$ cat src/rtl/enigma_return_path_if.sv
// Bus bundle for the Enigma return leg: upstream token port plus downstream result port.
// Handshake: a transfer happens on a rising edge where valid && ready; the sender holds valid
// and its payload unchanged until that edge, and ready may depend combinationally on the
// downstream ready.
interface enigma_return_path_if;
  logic        in_valid;
  logic        in_ready;
  logic [4:0]  in_char;
  logic [14:0] in_pos;
  logic [14:0] in_ring;
  logic        out_valid;
  logic        out_ready;
  logic [4:0]  out_char;
  logic        out_err;

  modport slave (
    input  in_valid, in_char, in_pos, in_ring, out_ready,
    output in_ready, out_valid, out_char, out_err
  );

  modport master (
    output in_valid, in_char, in_pos, in_ring, out_ready,
    input  in_ready, out_valid, out_char, out_err
  );
endinterface

$ cat src/rtl/enigma_return_path.sv
// Return (post-reflector) leg of the Enigma datapath: left, middle, then right rotor through the
// inverse wiring, one rotor per pipeline stage, each token carrying its own positions/rings.
module enigma_return_path #(
  parameter int ROTOR_L = 1,
  parameter int ROTOR_M = 2,
  parameter int ROTOR_R = 3
) (
  input  logic                 clk,
  input  logic                 rst,
  enigma_return_path_if.slave  bus
);

  if (ROTOR_L < 1 || ROTOR_L > 3) begin : g_bad_rotor_l
    $error("ROTOR_L must be 1..3");
  end
  if (ROTOR_M < 1 || ROTOR_M > 3) begin : g_bad_rotor_m
    $error("ROTOR_M must be 1..3");
  end
  if (ROTOR_R < 1 || ROTOR_R > 3) begin : g_bad_rotor_r
    $error("ROTOR_R must be 1..3");
  end

  // Inverse wiring: index is the letter entering from the reflector side.
  localparam logic [4:0] INV_I [26] = '{
    5'd20, 5'd22, 5'd24, 5'd6,  5'd0,  5'd3,  5'd5,  5'd15, 5'd21, 5'd25, 5'd1,  5'd4,  5'd2,
    5'd10, 5'd12, 5'd19, 5'd7,  5'd23, 5'd18, 5'd11, 5'd17, 5'd8,  5'd13, 5'd16, 5'd14, 5'd9
  };
  localparam logic [4:0] INV_II [26] = '{
    5'd0,  5'd9,  5'd15, 5'd2,  5'd25, 5'd22, 5'd17, 5'd11, 5'd5,  5'd1,  5'd3,  5'd10, 5'd14,
    5'd19, 5'd24, 5'd20, 5'd16, 5'd6,  5'd4,  5'd13, 5'd7,  5'd23, 5'd12, 5'd8,  5'd21, 5'd18
  };
  localparam logic [4:0] INV_III [26] = '{
    5'd19, 5'd0,  5'd6,  5'd1,  5'd15, 5'd2,  5'd18, 5'd3,  5'd16, 5'd4,  5'd20, 5'd5,  5'd21,
    5'd13, 5'd25, 5'd7,  5'd24, 5'd8,  5'd23, 5'd9,  5'd22, 5'd11, 5'd17, 5'd10, 5'd14, 5'd12
  };

  function automatic logic [4:0] inv_wire(input int sel, input logic [5:0] idx);
    logic [4:0] w;
    w = 5'd0;
    if (idx < 6'd26) begin
      case (sel)
        1:       w = INV_I[idx[4:0]];
        2:       w = INV_II[idx[4:0]];
        default: w = INV_III[idx[4:0]];
      endcase
    end
    return w;
  endfunction

  // One rotor: shift by (pos-ring) into the wiring, look up, shift back; all mod 26.
  function automatic logic [4:0] rotor_pass(input int sel, input logic [4:0] c,
                                            input logic [4:0] pos, input logic [4:0] ring);
    logic [5:0] s, idx, w, o;
    if (pos >= ring) s = {1'b0, pos} - {1'b0, ring};
    else             s = {1'b0, pos} + 6'd26 - {1'b0, ring};
    idx = {1'b0, c} + s;
    if (idx >= 6'd26) idx = idx - 6'd26;
    w = {1'b0, inv_wire(sel, idx)};
    if (w >= s) o = w - s;
    else        o = w + 6'd26 - s;
    return o[4:0];
  endfunction

  function automatic logic field_bad(input logic [4:0] f);
    return f > 5'd25;
  endfunction

  logic       s1_valid, s2_valid, s3_valid;
  logic [4:0] s1_char, s2_char, s3_char;
  logic       s1_err, s2_err, s3_err;
  logic [9:0] s1_pos_mr, s1_ring_mr;
  logic [4:0] s2_pos_r, s2_ring_r;

  logic       s1_en, s2_en, s3_en;
  logic       in_err;
  logic [4:0] s1_char_d, s2_char_d, s3_char_d;

  // A stage may load when it is empty or its current token leaves this same cycle.
  assign s3_en = !s3_valid || bus.out_ready;
  assign s2_en = !s2_valid || s3_en;
  assign s1_en = !s1_valid || s2_en;

  assign bus.in_ready  = s1_en;
  assign bus.out_valid = s3_valid;
  assign bus.out_char  = s3_char;
  assign bus.out_err   = s3_err;

  always_comb begin
    in_err = field_bad(bus.in_char)
           || field_bad(bus.in_pos[14:10])  || field_bad(bus.in_pos[9:5])  || field_bad(bus.in_pos[4:0])
           || field_bad(bus.in_ring[14:10]) || field_bad(bus.in_ring[9:5]) || field_bad(bus.in_ring[4:0]);
    s1_char_d = in_err ? 5'd31
              : rotor_pass(ROTOR_L, bus.in_char, bus.in_pos[14:10], bus.in_ring[14:10]);
    s2_char_d = s1_err ? 5'd31
              : rotor_pass(ROTOR_M, s1_char, s1_pos_mr[9:5], s1_ring_mr[9:5]);
    s3_char_d = s2_err ? 5'd31
              : rotor_pass(ROTOR_R, s2_char, s2_pos_r, s2_ring_r);
  end

  always_ff @(posedge clk or posedge rst) begin
    if (rst) begin
      s1_valid   <= 1'b0;
      s1_char    <= 5'd0;
      s1_err     <= 1'b0;
      s1_pos_mr  <= 10'd0;
      s1_ring_mr <= 10'd0;
      s2_valid   <= 1'b0;
      s2_char    <= 5'd0;
      s2_err     <= 1'b0;
      s2_pos_r   <= 5'd0;
      s2_ring_r  <= 5'd0;
      s3_valid   <= 1'b0;
      s3_char    <= 5'd0;
      s3_err     <= 1'b0;
    end else begin
      if (s1_en) begin
        s1_valid <= bus.in_valid;
        if (bus.in_valid) begin
          s1_char    <= s1_char_d;
          s1_err     <= in_err;
          s1_pos_mr  <= bus.in_pos[9:0];
          s1_ring_mr <= bus.in_ring[9:0];
        end
      end
      if (s2_en) begin
        s2_valid <= s1_valid;
        if (s1_valid) begin
          s2_char   <= s2_char_d;
          s2_err    <= s1_err;
          s2_pos_r  <= s1_pos_mr[4:0];
          s2_ring_r <= s1_ring_mr[4:0];
        end
      end
      // Output register: holds char/err steady while downstream stalls.
      if (s3_en) begin
        s3_valid <= s2_valid;
        if (s2_valid) begin
          s3_char <= s3_char_d;
          s3_err  <= s2_err;
        end
      end
    end
  end

endmodule

$ cat src/flat_wrapper.sv
// flat-port wrapper written by rule: the top's interface ports become plain ports
module enigma_return_path_flat 
#(
  parameter int ROTOR_L = 1,
  parameter int ROTOR_M = 2,
  parameter int ROTOR_R = 3
)
  (clk, rst, bus_in_valid, bus_in_char, bus_in_pos, bus_in_ring, bus_out_ready, bus_in_ready, bus_out_valid, bus_out_char, bus_out_err);
  enigma_return_path_if bus_i ();
  input  logic clk;
  input  logic rst;
  input wire logic [$bits(bus_i.in_valid)-1:0] bus_in_valid;
  input wire logic [$bits(bus_i.in_char)-1:0] bus_in_char;
  input wire logic [$bits(bus_i.in_pos)-1:0] bus_in_pos;
  input wire logic [$bits(bus_i.in_ring)-1:0] bus_in_ring;
  input wire logic [$bits(bus_i.out_ready)-1:0] bus_out_ready;
  output wire logic [$bits(bus_i.in_ready)-1:0] bus_in_ready;
  output wire logic [$bits(bus_i.out_valid)-1:0] bus_out_valid;
  output wire logic [$bits(bus_i.out_char)-1:0] bus_out_char;
  output wire logic [$bits(bus_i.out_err)-1:0] bus_out_err;
  assign bus_i.in_valid = bus_in_valid;
  assign bus_i.in_char = bus_in_char;
  assign bus_i.in_pos = bus_in_pos;
  assign bus_i.in_ring = bus_in_ring;
  assign bus_i.out_ready = bus_out_ready;
  assign bus_in_ready = bus_i.in_ready;
  assign bus_out_valid = bus_i.out_valid;
  assign bus_out_char = bus_i.out_char;
  assign bus_out_err = bus_i.out_err;
  enigma_return_path #(.ROTOR_L(ROTOR_L), .ROTOR_M(ROTOR_M), .ROTOR_R(ROTOR_R)) u_core (.clk(clk), .rst(rst), .bus(bus_i));
endmodule
$ cat config.mk
export PLATFORM = ihp-sg13g2
export DESIGN_NAME = enigma_return_path_flat
export DESIGN_NICKNAME = d
export VERILOG_FILES = /design/src/rtl/enigma_return_path_if.sv /design/src/rtl/enigma_return_path.sv /design/src/flat_wrapper.sv
export SDC_FILE = /design/constraint.sdc
export NUM_CORES = 1
export LEC_CHECK = 0
export CORE_MARGIN = 20
export CORE_UTILIZATION = 35
export DETAILED_ROUTE_END_ITERATION = 6
export DONT_BUFFER_PORTS = 1
export PLACE_DENSITY_LB_ADDON = 0.12
export SLEW_MARGIN = 25
export SYNTH_ARGS = -nofsm -noshare
export SYNTH_HDL_FRONTEND = slang
export SYNTH_SLANG_ARGS = --single-unit
$ cat constraint.sdc
create_clock -name clk -period 4.55 [get_ports clk]
set_input_delay 0.6825 -clock clk [delete_from_list [all_inputs] [get_ports clk]]
set_output_delay 0.6825 -clock clk [all_outputs]
set_load 0.005 [all_outputs]
$ cat ihp-sg13g2_excerpts/config.mk
# From ihp-sg13g2/config.mk (excerpt)
# The design's config.mk overrides what is set with ?=.
export DONT_USE_CELLS += \
sg13g2_lgcp_1 \
sg13g2_sighold \
sg13g2_slgcp_1 \
sg13g2_dfrbp_2
export IO_PLACER_V ?= Metal2
export IO_PLACER_H ?= Metal3
export CORE_MARGIN ?= 17.5
export PLACE_DENSITY ?= 0.65
export MIN_ROUTING_LAYER    ?= Metal2
export MAX_ROUTING_LAYER    ?= Metal5
$ cat ihp-sg13g2_excerpts/tech.lef
# From ihp-sg13g2/lef/sg13g2_tech.lef (excerpt)
LAYER Metal2
  TYPE ROUTING ;
  DIRECTION VERTICAL ;
  PITCH 0.48 ;
  WIDTH 0.20 ;
END Metal2
LAYER Metal3
  TYPE ROUTING ;
  DIRECTION HORIZONTAL ;
  PITCH 0.42 ;
  WIDTH 0.20 ;
END Metal3
LAYER Metal4
  TYPE ROUTING ;
  DIRECTION VERTICAL ;
  PITCH 0.48 ;
  WIDTH 0.20 ;
END Metal4
LAYER Metal5
  TYPE ROUTING ;
  DIRECTION HORIZONTAL ;
  PITCH 0.42 ;
  WIDTH 0.20 ;
END Metal5
# From ihp-sg13g2/lef/sg13g2_stdcell.lef (excerpt)
SITE CoreSite
  CLASS CORE ;
  SIZE 0.48 BY 3.78 ;
END CoreSite
$ cat ihp-sg13g2_excerpts/setRC.tcl
# From ihp-sg13g2/setRC.tcl (excerpt)
# Resistance in kohm and capacitance in pF, per um of wire. Final timing uses extracted values instead.
set_layer_rc -layer Metal2 -resistance 2.53519E-03 -capacitance 1.69121E-04
set_layer_rc -layer Metal3 -resistance 1.54329E-03 -capacitance 1.82832E-04
set_layer_rc -layer Metal4 -resistance 6.31424E-04 -capacitance 1.66454E-04
set_layer_rc -layer Metal5 -resistance 6.84051E-04 -capacitance 8.57431E-05
set_wire_rc -signal -resistance 2.07259E-03 -capacitance 1.73072E-04
set_wire_rc -clock -resistance 2.48603E-03 -capacitance 1.44812E-04
$ cat ihp-sg13g2_excerpts/cells.lib
/* Parts of the Liberty data used for synthesis and timing (excerpt, values as in the source).
   Cells: for some kinds of gate, the type with the most instances after synthesis of run 1. It also
   covers part of the worst setup path after synthesis of run 1. Delay tables are given for some
   arcs of that path, cut to the rows and columns near its slews and loads. Of an arc's conditions,
   only those that set its delay on the path are kept. Other cells, attributes and tables are
   omitted. */
/* ihp-sg13g2/lib/sg13g2_stdcell_typ_1p20V_25C.lib */
library (sg13g2_stdcell_typ_1p20V_25C) {
  delay_model : table_lookup;
  capacitive_load_unit (1,pf);
  leakage_power_unit : "1pW";
  time_unit : "1ns";
  voltage_unit : "1V";
  input_threshold_pct_fall : 50;
  input_threshold_pct_rise : 50;
  nom_temperature : 25;
  nom_voltage : 1.2;
  output_threshold_pct_fall : 50;
  output_threshold_pct_rise : 50;
  slew_lower_threshold_pct_fall : 20;
  slew_lower_threshold_pct_rise : 20;
  slew_upper_threshold_pct_fall : 80;
  slew_upper_threshold_pct_rise : 80;
  operating_conditions (sg13g2_stdcell_typ_1p20V_25C) {
    process : 1;
    temperature : 25;
    voltage : 1.2;
  }
  lu_table_template (TIMING_DELAY_7x7ds1) {
    variable_1 : input_net_transition;
    variable_2 : total_output_net_capacitance;
  }
  cell (sg13g2_a221oi_1) {
    area : 14.5152;
    pin (Y) {
      direction : "output";
      function : "!((A1*A2)+(B1*B2)+C1)";
      timing () {
        related_pin : "B2";
        timing_sense : negative_unate;
        timing_type : combinational;
        when : "(A1 * !A2 * B1 * !C1)";
        cell_rise (TIMING_DELAY_7x7ds1) {
          index_1 ("0.0186, 0.0966, 0.174");
          index_2 ("0.001, 0.0234, 0.039");
          values ( \
            "0.107336, 0.3069, 0.444153", \
            "0.136267, 0.33759, 0.475176", \
            "0.157489, 0.364341, 0.502094" \
          );
        }
      }
    }
    pin (A1) {
      direction : "input";
      capacitance : 0.00296655;
    }
    pin (A2) {
      direction : "input";
      capacitance : 0.00300247;
    }
    pin (B1) {
      direction : "input";
      capacitance : 0.00292453;
    }
    pin (B2) {
      direction : "input";
      capacitance : 0.00302059;
    }
    pin (C1) {
      direction : "input";
      capacitance : 0.0028559;
    }
  }
  cell (sg13g2_buf_4) {
    area : 14.5152;
    pin (X) {
      direction : "output";
      function : "A";
      timing () {
        related_pin : "A";
        timing_sense : positive_unate;
        timing_type : combinational;
        cell_rise (TIMING_DELAY_7x7ds1) {
          index_1 ("0.0186, 0.0966");
          index_2 ("0.001, 0.0936");
          values ( \
            "0.0708627, 0.146472", \
            "0.112562, 0.189354" \
          );
        }
      }
    }
    pin (A) {
      direction : "input";
      capacitance : 0.00370215;
    }
  }
  cell (sg13g2_nand2_1) {
    area : 7.2576;
    cell_leakage_power : 81.2456;
    pin (Y) {
      direction : "output";
      function : "!(A*B)";
    }
    pin (A) {
      direction : "input";
      capacitance : 0.00288593;
    }
    pin (B) {
      direction : "input";
      capacitance : 0.00297812;
    }
  }
  cell (sg13g2_nand4_1) {
    area : 10.8864;
    pin (Y) {
      direction : "output";
      function : "!(A*B*C*D)";
      timing () {
        related_pin : "D";
        timing_sense : negative_unate;
        timing_type : combinational;
        cell_rise (TIMING_DELAY_7x7ds1) {
          index_1 ("0.0966, 0.174");
          index_2 ("0.001, 0.0234, 0.039");
          values ( \
            "0.0675785, 0.143957, 0.188561", \
            "0.0875561, 0.180406, 0.228904" \
          );
        }
      }
    }
    pin (A) {
      direction : "input";
      capacitance : 0.00287103;
    }
    pin (B) {
      direction : "input";
      capacitance : 0.00301034;
    }
    pin (C) {
      direction : "input";
      capacitance : 0.00302907;
    }
    pin (D) {
      direction : "input";
      capacitance : 0.00299934;
    }
  }
  cell (sg13g2_nor2_1) {
    area : 7.2576;
    cell_leakage_power : 82.9235;
    pin (Y) {
      direction : "output";
      function : "!(A+B)";
    }
    pin (A) {
      direction : "input";
      capacitance : 0.00304068;
    }
    pin (B) {
      direction : "input";
      capacitance : 0.00291906;
    }
  }
  cell (sg13g2_o21ai_1) {
    area : 9.072;
    cell_leakage_power : 126.64;
    pin (Y) {
      direction : "output";
      function : "!((A1+A2)*B1)";
      timing () {
        related_pin : "A1";
        timing_sense : negative_unate;
        timing_type : combinational;
        cell_fall (TIMING_DELAY_7x7ds1) {
          index_1 ("0.0186, 0.0966");
          index_2 ("0.001, 0.0234");
          values ( \
            "0.0463427, 0.141384", \
            "0.0732122, 0.176555" \
          );
        }
      }
    }
    pin (A1) {
      direction : "input";
      capacitance : 0.00337155;
    }
    pin (A2) {
      direction : "input";
      capacitance : 0.0033406;
    }
    pin (B1) {
      direction : "input";
      capacitance : 0.00320963;
    }
  }
  cell (sg13g2_xnor2_1) {
    area : 14.5152;
    pin (Y) {
      direction : "output";
      function : "!(A^B)";
      timing () {
        related_pin : "B";
        timing_sense : positive_unate;
        timing_type : combinational;
        when : "A";
        cell_rise (TIMING_DELAY_7x7ds1) {
          index_1 ("0.0186, 0.0966");
          index_2 ("0.001, 0.0234");
          values ( \
            "0.0680719, 0.134896", \
            "0.100331, 0.168662" \
          );
        }
      }
    }
    pin (A) {
      direction : "input";
      capacitance : 0.00562179;
    }
    pin (B) {
      direction : "input";
      capacitance : 0.00508831;
    }
  }
}
## Use of the excerpt's cells after synthesis of run 1

Instances and area:

| library cell | number | total area (um^2) |
|---|---|---|
| o21ai_1 | 102 | 925.3 |
| nor2_1 | 99 | 718.5 |
| nand2_1 | 96 | 696.7 |
| xnor2_1 | 69 | 1001.5 |
| a221oi_1 | 56 | 812.9 |
| nand4_1 | 47 | 511.7 |
| buf_4 | 13 | 188.7 |
| types not in the excerpt (32) | 755 | 9850.6 |
| all cells | 1237 | 14706.0 |

## Slew, load and delay along the worst setup path after synthesis of run 1

Ideal clock, no wire load.

| launch | value |
|---|---|
| kind | input to register |
| arrival at the input port | 0.6825 ns |

Arc by arc:

| library cell | arc | edges | input slew (ns) | fanout | load capacitance (pF) | cell delay (ns) | arrival at the output (ns) |
|---|---|---|---|---|---|---|---|
| buf_8 | A->X | rise->rise | 0.0000 | 6 | 0.0211 | 0.0547 | 0.7372 |
| nand3b_1 | C->Y | rise->fall | 0.0232 | 4 | 0.0134 | 0.1372 | 0.8743 |
| nand2_2 | B->Y | fall->rise | 0.1352 | 4 | 0.0125 | 0.0790 | 0.9533 |
| nand3_1 | B->Y | rise->fall | 0.0592 | 1 | 0.0026 | 0.0767 | 1.0300 |
| buf_2 | A->X | fall->fall | 0.0553 | 7 | 0.0206 | 0.1046 | 1.1346 |
| a22oi_1 | A1->Y | fall->rise | 0.0449 | 1 | 0.0039 | 0.0805 | 1.2152 |
| buf_4 | A->X | rise->rise | 0.0848 | 8 | 0.0247 | 0.1259 | 1.3410 |
| nand4_1 | D->Y | rise->fall | 0.0440 | 2 | 0.0054 | 0.1261 | 1.4671 |
| nand4_1 | D->Y | fall->rise | 0.1099 | 1 | 0.0027 | 0.0769 | 1.5440 |
| buf_2 | A->X | rise->rise | 0.0526 | 4 | 0.0195 | 0.1009 | 1.6450 |
| mux2_1 | S->X | rise->fall | 0.0520 | 2 | 0.0084 | 0.1747 | 1.8196 |
| nor4_2 | A->Y | fall->rise | 0.0508 | 5 | 0.0201 | 0.2365 | 2.0561 |
| (+5 left out) | n/a | n/a | n/a | n/a | n/a | n/a | n/a |
| a221oi_1 | B2->Y | fall->rise | 0.0720 | 3 | 0.0112 | 0.2188 | 2.8106 |
| or2_1 | A->X | rise->rise | 0.2089 | 1 | 0.0027 | 0.1303 | 2.9410 |
| buf_2 | A->X | rise->rise | 0.0289 | 6 | 0.0188 | 0.0883 | 3.0292 |
| o21ai_1 | A1->Y | rise->fall | 0.0498 | 2 | 0.0055 | 0.0768 | 3.1060 |
| a21o_1 | A2->X | fall->fall | 0.0548 | 2 | 0.0059 | 0.1292 | 3.2352 |
| a221oi_1 | A2->Y | fall->rise | 0.0363 | 2 | 0.0059 | 0.1693 | 3.4046 |
| nor4_1 | C->Y | rise->fall | 0.1448 | 1 | 0.0058 | 0.0872 | 3.4918 |
| nor4_2 | A->Y | fall->rise | 0.0598 | 5 | 0.0149 | 0.2084 | 3.7002 |
| a21oi_1 | A2->Y | rise->fall | 0.1897 | 2 | 0.0089 | 0.1360 | 3.8362 |
| o21ai_1 | A1->Y | fall->rise | 0.0894 | 1 | 0.0051 | 0.1222 | 3.9583 |
| xnor2_1 | B->Y | rise->rise | 0.0915 | 1 | 0.0031 | 0.1046 | 4.0629 |
| a22oi_1 | B2->Y | rise->fall | 0.0674 | 1 | 0.0014 | 0.0524 | 4.1153 |

| at the end point | value |
|---|---|
| data arrival time | 4.1153 ns |
| data required time | 4.4140 ns |
| slack | 0.2988 ns |

==> summary.txt, run 1 <==
Route
  – Antenna Violating Nets Remaining: 0
  – DR DRC count: 0
  – DR vias/cell: slightly below 7
  – TritonRoute pass-1 iters: 4
  – Routed WL: 33,500 um
  – Routed len/inst: 25.6 um
  – Vias: about 9,000
  – DRC violation total after the first TritonRoute iteration: 553

Worst setup path
  – CP max stage delay: slightly above 300 ps
  – WP data required: ~4600 ps
  – Critical path startpoint category: input port
  – Critical path capture point type: register
  – Most used cell, CP: o21ai_1
  – Worst path arrival time: 4330 ps
  – Slowest-stage cell, CP: a221oi_1
  – Critical Path Fanout Max: 7
  – Setup Crit Path Kind: in -> reg

CTS
  – Htree depth: 3
  – Clk Latency, worst-skew pair: 180 ps
  – Total CTS buffers: 9
  – Max clock buf depth: 2
  – Hold-fix buffers, CTS: 0
  – Clock sinks: 51
  – Clock Root Buffer: buf_8
  – CTS tree: built
  – Clock-pin slew on the worst setup and hold paths: 30 ps

Timing
  – Worst slew pin tran: 594 ps
  – RSZ-0062 raised after global routing: true
  – Final worst path period share: 94.3%
  – Setup TNS: 0 ps
  – Fmax: 233 MHz
  – Slew Limit Fails: 0
  – Final hold viol count: 0
  – Rel. slew slack: 76.3%
  – Max-fanout violation count: 0
  – Min cycle time layout: 4290 ps
  – Final setup fails: 0
  – Worst Skew: between 4 and 5 ps

Floorplanning
  – Die ar.: about 60,000 sq um
  – Row cnt: 53
  – Die width: 245 um
  – Core area: roughly 40,000 sq um
  – Num tapcells: 0
  – Initial Util: 35.9%
  – Top-level I/O count: 47
  – Die extent in y: 245 um

Logic synthesis
  – Yosys warns: 1
  – Synth unique cells: 39
  – Mapped Cells: roughly 1,200
  – Synthesized area: around 15,000 sq um
  – Sequential share of the synthesized area: approximately 17%
  – Synthesized net count: 1,276
  – Synthesized flop and latch total: 51
  – Top_reg_cell synth: dfrbpq_1
  – Syn Area/Cell: 11.9 sq um

Place
  – Dpl cell area: 14,600 sq um
  – HPWL after DPL: 27,500 um
  – GP Congestion: 0.505
  – PortBufs: 0
  – Placed Cells incl. Taps: 1,245

Global routing
  – First-pass GRT wire length: 53,700 um
  – Total track usage: 7.19%
  – GR Overflow Total: 0
  – Vias in the first global route: 8,873
  – Initial antenna violation count: 0
  – Largest net degree at the start of global routing: 10

Outcome
  – Status: completed

Cells and area
  – Design Area, Final: roughly 15,000 sq um
  – Share of cells above drive strength 1: 4.82%
  – Nets: ~1,300
  – Final Non-Filler Cells: between 1,000 and 1,500
  – # diodes: 0
  – Area Overhead vs Synth: 3.57%

Hold path
  – Hold Crit Class: reg -> reg

Flow run
  – Max cap viols: 0
[registers in the layout, indices dropped and copies added, names as in the netlist]
register              flops
u_core.bus.out_char       5
u_core.bus.out_err        1
u_core.bus.out_valid      1
u_core.s1_char            5
u_core.s1_err             1
u_core.s1_pos_mr         10
u_core.s1_ring_mr        10
u_core.s1_valid           1
u_core.s2_char            5
u_core.s2_err             1
u_core.s2_pos_r           5
u_core.s2_ring_r          5
u_core.s2_valid           1
[placed cells by master, fill, tap and decap left out, types with 44 or more instances in the layout]
cell type,n
buf_1,158
o21ai_1,102
nor2_1,96
nand2_1,95
a21oi_1,71
xnor2_1,69
nand3_1,67
mux2_1,56
inv_1,56
a221oi_1,56
dfrbpq_1,51
nand4_1,47
a21o_1,44
[final cells by class]
type                       instances  area [sq um]
fill                            2791         25700
timing repair buffer             175          1320
clock buffer                       9           212
clock inverter                     5          27.2
inverter                          52           285
multi-input combinational       1014         10900
sequential                        51          2500
[worst max-delay path, delay by kind of cell]
family          cells  cell delay, ps
xor+xnor            2             210
compound gates     12            1840
simple gates        8            1170
buf+inv             4             430
[layer usage]
layer / part of all wire [%] / wire (um) / GRT usage [%] / up-vias
Metal5: 0.030 / 10 / 0 / -
Metal4: 3.2 / 1070 / 0.00721 / 2
Metal3: 48 / 15900 / 12.2 / 210
Metal2: 49 / 16500 / 17.1 / 4211
Metal1: - / - / - / 4615
[logic make-up after synthesis]
group | Yosys count | synth area share [%]
compound gates | 324 | 23.8
xor+xnor | 80 | 7.90
buf+inv | 172 | 9.43
flops | 51 | 17.0
mux | 56 | 6.91
simple gates | 554 | 34.9
[cells in the mapped netlist, types with 16 or more instances]
cell type	count	area (sq um)
buf_1	72	523
mux2_1	56	1020
buf_2	30	272
and3_1	20	254
nand2b_1	31	281
or3_1	16	203
xnor2_1	69	1000
and2_1	39	354
or2_1	17	154
nand4_1	47	512
inv_1	51	278
nor3_1	39	354
o21ai_1	102	925
nand2_1	96	697
a22oi_1	41	445
a21o_1	46	584
dfrbpq_1	51	2500
nand3_1	67	608
nor2_1	99	719
a221oi_1	56	813
nor4_1	19	207
nor2b_1	23	209
a21oi_1	75	680
[final timing paths]
path	from	to	slack [ps]	cells past startpoint
worst max-delay path	bus_in_pos[10]	u_core.s1_char[3]	260	26
worst min-delay path	u_core.s1_valid	u_core.s2_valid	290	1
worst max register to register	u_core.s1_ring_mr[7]	u_core.s2_char[2]	330	28
worst min register to register	u_core.s1_valid	u_core.s2_valid	290	1
max in group asynchronous	rst	u_core.s1_ring_mr[3]	3040	4
min in group asynchronous	rst	u_core.s1_pos_mr[4]	720	1
[stage by stage]
| stage | worst slack, ps | hold WS, ps | util, % |
|---|---|---|---|
| floorplan | 299 | 273 | - |
| global placement | -7.09 | 281 | 35.5 |
| detailed placement | -15.1 | 282 | 35.5 |
| CTS | 36.3 | 292 | 36.1 |
| global route | -69.8 | 319 | 37.2 |
| finish | 257 | 291 | 37.2 |
[timing repair]
item                                    CTS  global route
endpoints found under the setup margin    0            12
setup buffers                             0            47
gates resized for setup                   0            21
Power of run 1 is left out: the tool's default activity adds up to more than one toggle a clock period on the data nets, which glitch-free logic cannot reach.
==> run 2, diff against run 1 <==
- HOLD_SLACK_MARGIN: unset -> 0.1
- SETUP_SLACK_MARGIN: unset -> 0.3
- clock period: 4.55 -> 3.6 ns (I/O delays scaled with it)
==> run 2 against run 1 <==
Effect of this change:
- die area did not move
- count of clock-buffer cells in the layout up 2
- clock skew about the same
- global-route usage is 0.95 points higher
- design area rose by 28%
- register-to-register slack got worse by 720 ps
- hold slack better by 9.0 ps
- critical path depth rose by 3
- sequential cell count unchanged
- final cell count increased by 38%
- the run now ends with setup timing unresolved
==> summary.txt, run 2 (synthesis results as in run 1) <==
Floorplanning
  – Num tapcells: 0 (unchanged)
  – Top-level I/O count: 47 (unchanged)
  – Die ar.: 60,000 sq um (unchanged)
  – Row cnt: 53 (unchanged)
  – Initial Util: 35.9% (unchanged)
  – Die extent in y: 245 um (unchanged)
  – Die width: 245 um (unchanged)
  – Core area: 41,000 sq um (unchanged)

Worst setup path
  – Critical path startpoint category: input port
  – Worst r2r path cells: 30 (+7.1%)
  – Setup Crit Path Kind: in -> reg
  – Most used cell, CP: buf_2
  – Critical Path Fanout Max: 6 (-1)
  – CP max stage delay: 210 ps (-100 ps)
  – Slowest-stage cell, CP: nor4_2
  – Critical path capture point type: register
  – WP data required: 3630 ps (-950 ps)
  – Worst path arrival time: 4070 ps (-260 ps)

Place
  – Dpl cell area: 17,700 sq um (+22%)
  – Setup WS pre-CTS: -600 ps (-585 ps)
  – PortBufs: 0 (unchanged)
  – GP Congestion: 0.518 (+2.4%)
  – HPWL after DPL: 30,600 um (+11%)

Route
  – Antenna Violating Nets Remaining: 0 (unchanged)
  – Routed WL: 38,200 um (+14%)
  – TritonRoute pass-1 iters: 5 (+1)
  – DR vias/cell: 5.89 (-15%)
  – Vias: 10,600 (+17%)
  – DR DRC count: 0 (unchanged)
  – DRC violation total after the first TritonRoute iteration: 603 (+9.0%)
  – Routed len/inst: 21.2 um (-17%)

CTS
  – Clock Root Buffer: buf_8
  – Hold-fix buffers, CTS: 0 (unchanged)
  – Total CTS buffers: 9 (unchanged)
  – Htree depth: 3 (unchanged)
  – Clock-pin slew on the worst setup and hold paths: 30 ps (about the same)
  – Clock sinks: 51 (unchanged)
  – CTS tree: built
  – Max clock buf depth: 2 (unchanged)
  – Clk Latency, worst-skew pair: 180 ps (about the same)

Timing
  – Worst Skew: 4.69 ps (+0.279 ps)
  – Final worst path period share: 112%
  – Final setup fails: 12 (+12)
  – Min cycle time layout: 4040 ps
  – Post-route setup slack: -436 ps (-693 ps)
  – Worst slew pin tran: 605 ps (+10.8 ps)
  – Max-fanout violation count: 0 (unchanged)
  – Fmax: 248 MHz
  – Slew Limit Fails: 0 (unchanged)
  – Final hold viol count: 0 (unchanged)
  – RSZ-0062 raised after global routing: true
  – Rel. slew slack: 75.9% (-0.43 points)

Cells and area
  – Share of cells above drive strength 1: 12.7% (+7.9 points)
  – # diodes: 0 (unchanged)
  – Final core occ: 47.7% (+11 points)
  – Nets: 1,838 (+37%)
  – Design Area, Final: 19,600 sq um (+28%)
  – Area Overhead vs Synth: 32.9%
  – Commonest non-fill, non-tap cell in the layout: buf_1
  – Commonest non-fill, non-tap cells in the layout: buf_1 (549), buf_2 (108), o21ai_1 (102)
  – Largest registers: u_core.s1_pos_mr (10), u_core.s1_ring_mr (10)
  – Fillers: 2,655 (-4.9%)

Outcome
  – Status: finished with violations
  – Failing checks: setup timing

Hold path
  – Hold Crit Class: reg -> reg
  – Hold path depth: 1 (unchanged)

Global routing
  – Largest net degree at the start of global routing: 10 (unchanged)
  – First-pass GRT wire length: 61,400 um (+14%)
  – Total track usage: 8.15% (+0.95 points)
  – Initial antenna violation count: 0 (unchanged)
  – GR Overflow Total: 0 (unchanged)
  – Vias in the first global route: 10,600 (+19%)

Flow run
  – Max cap viols: 0 (unchanged)
[run 2: changes by cell type in the layout (fill, tap and decap cells not counted), sizes merged]
cell / delta
buf: +498
[run 2: layout make-up]
type | count | area [sq um] | share of cell area, %
multi-input cells | 1014 | 11200 | 57.1
repair buffers | 671 | 5330 | 27.3
flip-flops and latches | 51 | 2510 | 12.8
inverters | 52 | 287 | 1.47
clock buffers | 11 | 227 | 1.16
clock inverters | 5 | 27.2 | 0.139
[run 2: path summary, 6_finish.rpt]
kind,slack [ps],to,start
worst max register to register,-390,u_core.s2_char[2],u_core.s1_ring_mr[5]
min in group asynchronous,600,u_core.s1_ring_mr[1],rst
max in group asynchronous,2350,u_core.s2_ring_r[0],rst
worst max-delay path,-440,u_core.s1_char[3],bus_in_pos[10]
worst min register to register,300,u_core.s2_valid,u_core.s1_valid
worst min-delay path,300,u_core.s2_valid,u_core.s1_valid
[run 2: what timing repair did]
item                       4_1_cts  5_1_grt
pin swaps                      109       92
resized for setup               69       55
setup endpoints to repair       13       15
setup buffers                   93       41
[run 2: per-layer routing]
| metal | wire length, um | GRT usage [%] |
|---|---|---|
| Metal3 | 17300 | 13.6 |
| Metal4 | 1280 | 0.151 |
| Metal2 | 19600 | 19.4 |
| Metal5 | 15 | 0 |
[run 2: critical path: cells and delay by family]
family	cells	cell delay [ps]
simple gates	10	1150
buf+inv	7	850
mux	1	180
compound gates	10	1240
xor+xnor	1	110
[run 2: metrics by stage]
step | setup TNS, ps | std cells | hold WS [ps]
finish | -4160 | 1804 | 300
global route | -8000 | 1804 | 319
CTS | -2940 | 1763 | 308
detailed placement | -5040 | 1654 | 295
global placement | -4610 | 1654 | 294
floorplan | -2500 | 1237 | 273
Power of run 2 is left out for the same reason.
==> run 3, diff against run 2 <==
==> constraint.sdc (replaced) <==
create_clock -name clk -period 3.6 [get_ports clk]
set_input_delay 0.72 -clock clk [delete_from_list [all_inputs] [get_ports clk]]
set_output_delay 0.72 -clock clk [all_outputs]
set_load 0.005 [all_outputs]
==> run 3 against run 2 <==
Effect of this change:
- the run still ends with setup timing unresolved
- largest cell class unchanged
- non-clock buffer count up 11
- register-to-register slack got worse by 50 ps
- wire length is 0.60% higher
==> summary.txt, run 3 (synthesis results as in run 1) <==
Outcome
  – Status: finished with violations
  – Failing checks: setup timing

CTS
  – CTS tree: built
  – Clock Root Buffer: buf_8
  – Total CTS buffers: 9 (unchanged)
  – Htree depth: 3 (unchanged)
  – Clock-pin slew on the worst setup and hold paths: 30 ps (about the same)
  – Max clock buf depth: 2 (unchanged)
  – Hold-fix buffers, CTS: 0 (unchanged)
  – Clock sinks: 51 (unchanged)
  – Clk Latency, worst-skew pair: 180 ps (about the same)

Cells and area
  – Share of cells above drive strength 1: 11.7% (-1.0 points)
  – Commonest non-fill, non-tap cells in the layout: buf_1 (575), o21ai_1 (102), buf_2 (96)
  – Area Overhead vs Synth: 32.8%
  – # diodes: 0 (unchanged)
  – Final core occ: 47.7% (-0.062 points)
  – Fillers: 2,639 (-0.60%)
  – Commonest non-fill, non-tap cell in the layout: buf_1
  – Largest registers: u_core.s1_pos_mr (10), u_core.s1_ring_mr (10)
  – Final Non-Filler Cells: 1,815 (+0.61%)
  – Nets: 1,849 (+0.60%)

Timing
  – Min cycle time layout: 4080 ps (+48.0 ps)
  – Max-fanout violation count: 0 (unchanged)
  – Final worst path period share: 113% (+1.3 points)
  – Final setup fails: 13 (+1)
  – Final hold viol count: 0 (unchanged)
  – Worst Skew: 4.59 ps (-0.0996 ps)
  – Post-route setup slack: -484 ps (-48.0 ps)
  – Worst slew pin tran: 540 ps (-65.1 ps)
  – Fmax: 245 MHz (-1.2%)
  – RSZ-0062 raised after global routing: true
  – Slew Limit Fails: 0 (unchanged)
  – Rel. slew slack: 78.5% (+2.6 points)

Hold path
  – Hold Crit Class: reg -> reg

Worst setup path
  – Most used cell, CP: buf_2
  – Setup Crit Path Kind: in -> reg
  – CP max stage delay: 220 ps (about the same)
  – Critical path capture point type: register
  – Critical Path Fanout Max: 4 (-2)
  – Slowest-stage cell, CP: nor4_2
  – Critical path startpoint category: input port
  – WP data required: 3630 ps (about the same)
  – Worst path arrival time: 4120 ps (+50 ps)

Global routing
  – Initial antenna violation count: 0 (unchanged)
  – Grt Metal3 use: 13.7% (+0.084 points)
  – First-pass GRT wire length: 61,300 um (about the same)
  – Largest net degree at the start of global routing: 10 (unchanged)
  – Total track usage: 8.16% (+0.011 points)
  – GRT Metal4 Usage: 0.0505% (-0.10 points)
  – Top Usage Layer GRT: Metal2
  – Metal2 global-route usage: 19.5% (+0.043 points)
  – Vias in the first global route: 10,500 (-0.52%)
  – GR Overflow Total: 0 (unchanged)

Flow run
  – Max cap viols: 0 (unchanged)

Route
  – TritonRoute pass-1 iters: 4 (-1)
  – Antenna Violating Nets Remaining: 0 (unchanged)
  – DRC violation total after the first TritonRoute iteration: 555 (-8.0%)
  – DR vias/cell: 5.89 (about the same)
  – Vias: 10,700 (+0.65%)
  – DR DRC count: 0 (unchanged)
  – Routed len/inst: 21.2 um (about the same)
  – Routed WL: 38,400 um (+0.60%)

Place
  – Placed Cells incl. Taps: 1,650 (-0.24%)
  – HPWL after DPL: 30,600 um (-0.15%)
  – Setup WS pre-CTS: -769 ps (-169 ps)
  – GP Congestion: 0.521 (+0.62%)
  – PortBufs: 0 (unchanged)

Floorplanning
  – Die extent in y: 245 um (unchanged)
  – Core area: 41,000 sq um (unchanged)
  – Die ar.: 60,000 sq um (unchanged)
  – Initial Util: 35.9% (unchanged)
  – Num tapcells: 0 (unchanged)
  – Die width: 245 um (unchanged)
  – Row cnt: 53 (unchanged)
  – Top-level I/O count: 47 (unchanged)
==> run 3: cell types whose count changed in the layout (fill, tap and decap cells not counted), moves of 5 or more <==
cell     before  now
buf_1       549  575
buf_2       108   96
nor2_1       89   95
nor2_2       12    6
a21oi_1      53   58
a21oi_2      25   20
==> run 3: repair_timing <==
item                                    in CTS  in global routing
endpoints found under the setup margin      13                 15
gates cloned                                 0                  0
pin swaps                                   87                112
resized for setup                           49                 50
setup buffers                              105                 44
==> run 3: final timing paths <==
kind                       cells past startpoint                endpoint                  from  slack (ps)
setup / recovery                              29       u_core.s1_char[2]        bus_in_pos[10]        -480
hold / removal                                 1         u_core.s2_valid       u_core.s1_valid         300
setup reg to reg                              35       u_core.s2_char[2]  u_core.s1_ring_mr[5]        -440
hold reg to reg                                1         u_core.s2_valid       u_core.s1_valid         300
max in group asynchronous                      4  u_core.bus.out_char[2]                   rst        2170
min in group asynchronous                      1    u_core.s1_ring_mr[1]                   rst         770
==> run 3: per-layer routing <==
metal,wire length [um],vias up
Metal1,-,5633
Metal2,19700,4817
Metal3,17600,233
Metal4,1190,4
Metal5,24,-
==> run 3: final cells by class <==
class,instances,area (sq um),area share (%)
clock buffer,11,227,1.16
clock inverter,5,27.2,0.139
inverter,52,288,1.48
multi-input combinational,1014,11100,57.1
sequential,51,2510,12.9
timing repair buffer,682,5330,27.3
==> run 3: per-stage QoR <==
stage	TNS [ps]	area (sq um)	hold WS, ps
after floorplan	-3220	14800	273
after global placement	-5410	17700	286
after detailed placement	-6110	17700	289
after CTS	-3570	19000	303
after global routing	-8430	19500	321
final	-4460	19500	302
==> run 3: critical path: cells and delay by family <==
family / cells / cell delay [ps]
xor gates and xnor gates: 1 / 140
and+or+nand+nor: 8 / 1020
buffers and inverters: 7 / 760
AOI/OAI and AO/OA: 12 / 1300
muxes: 1 / 180
Power of run 3 is left out for the same reason.
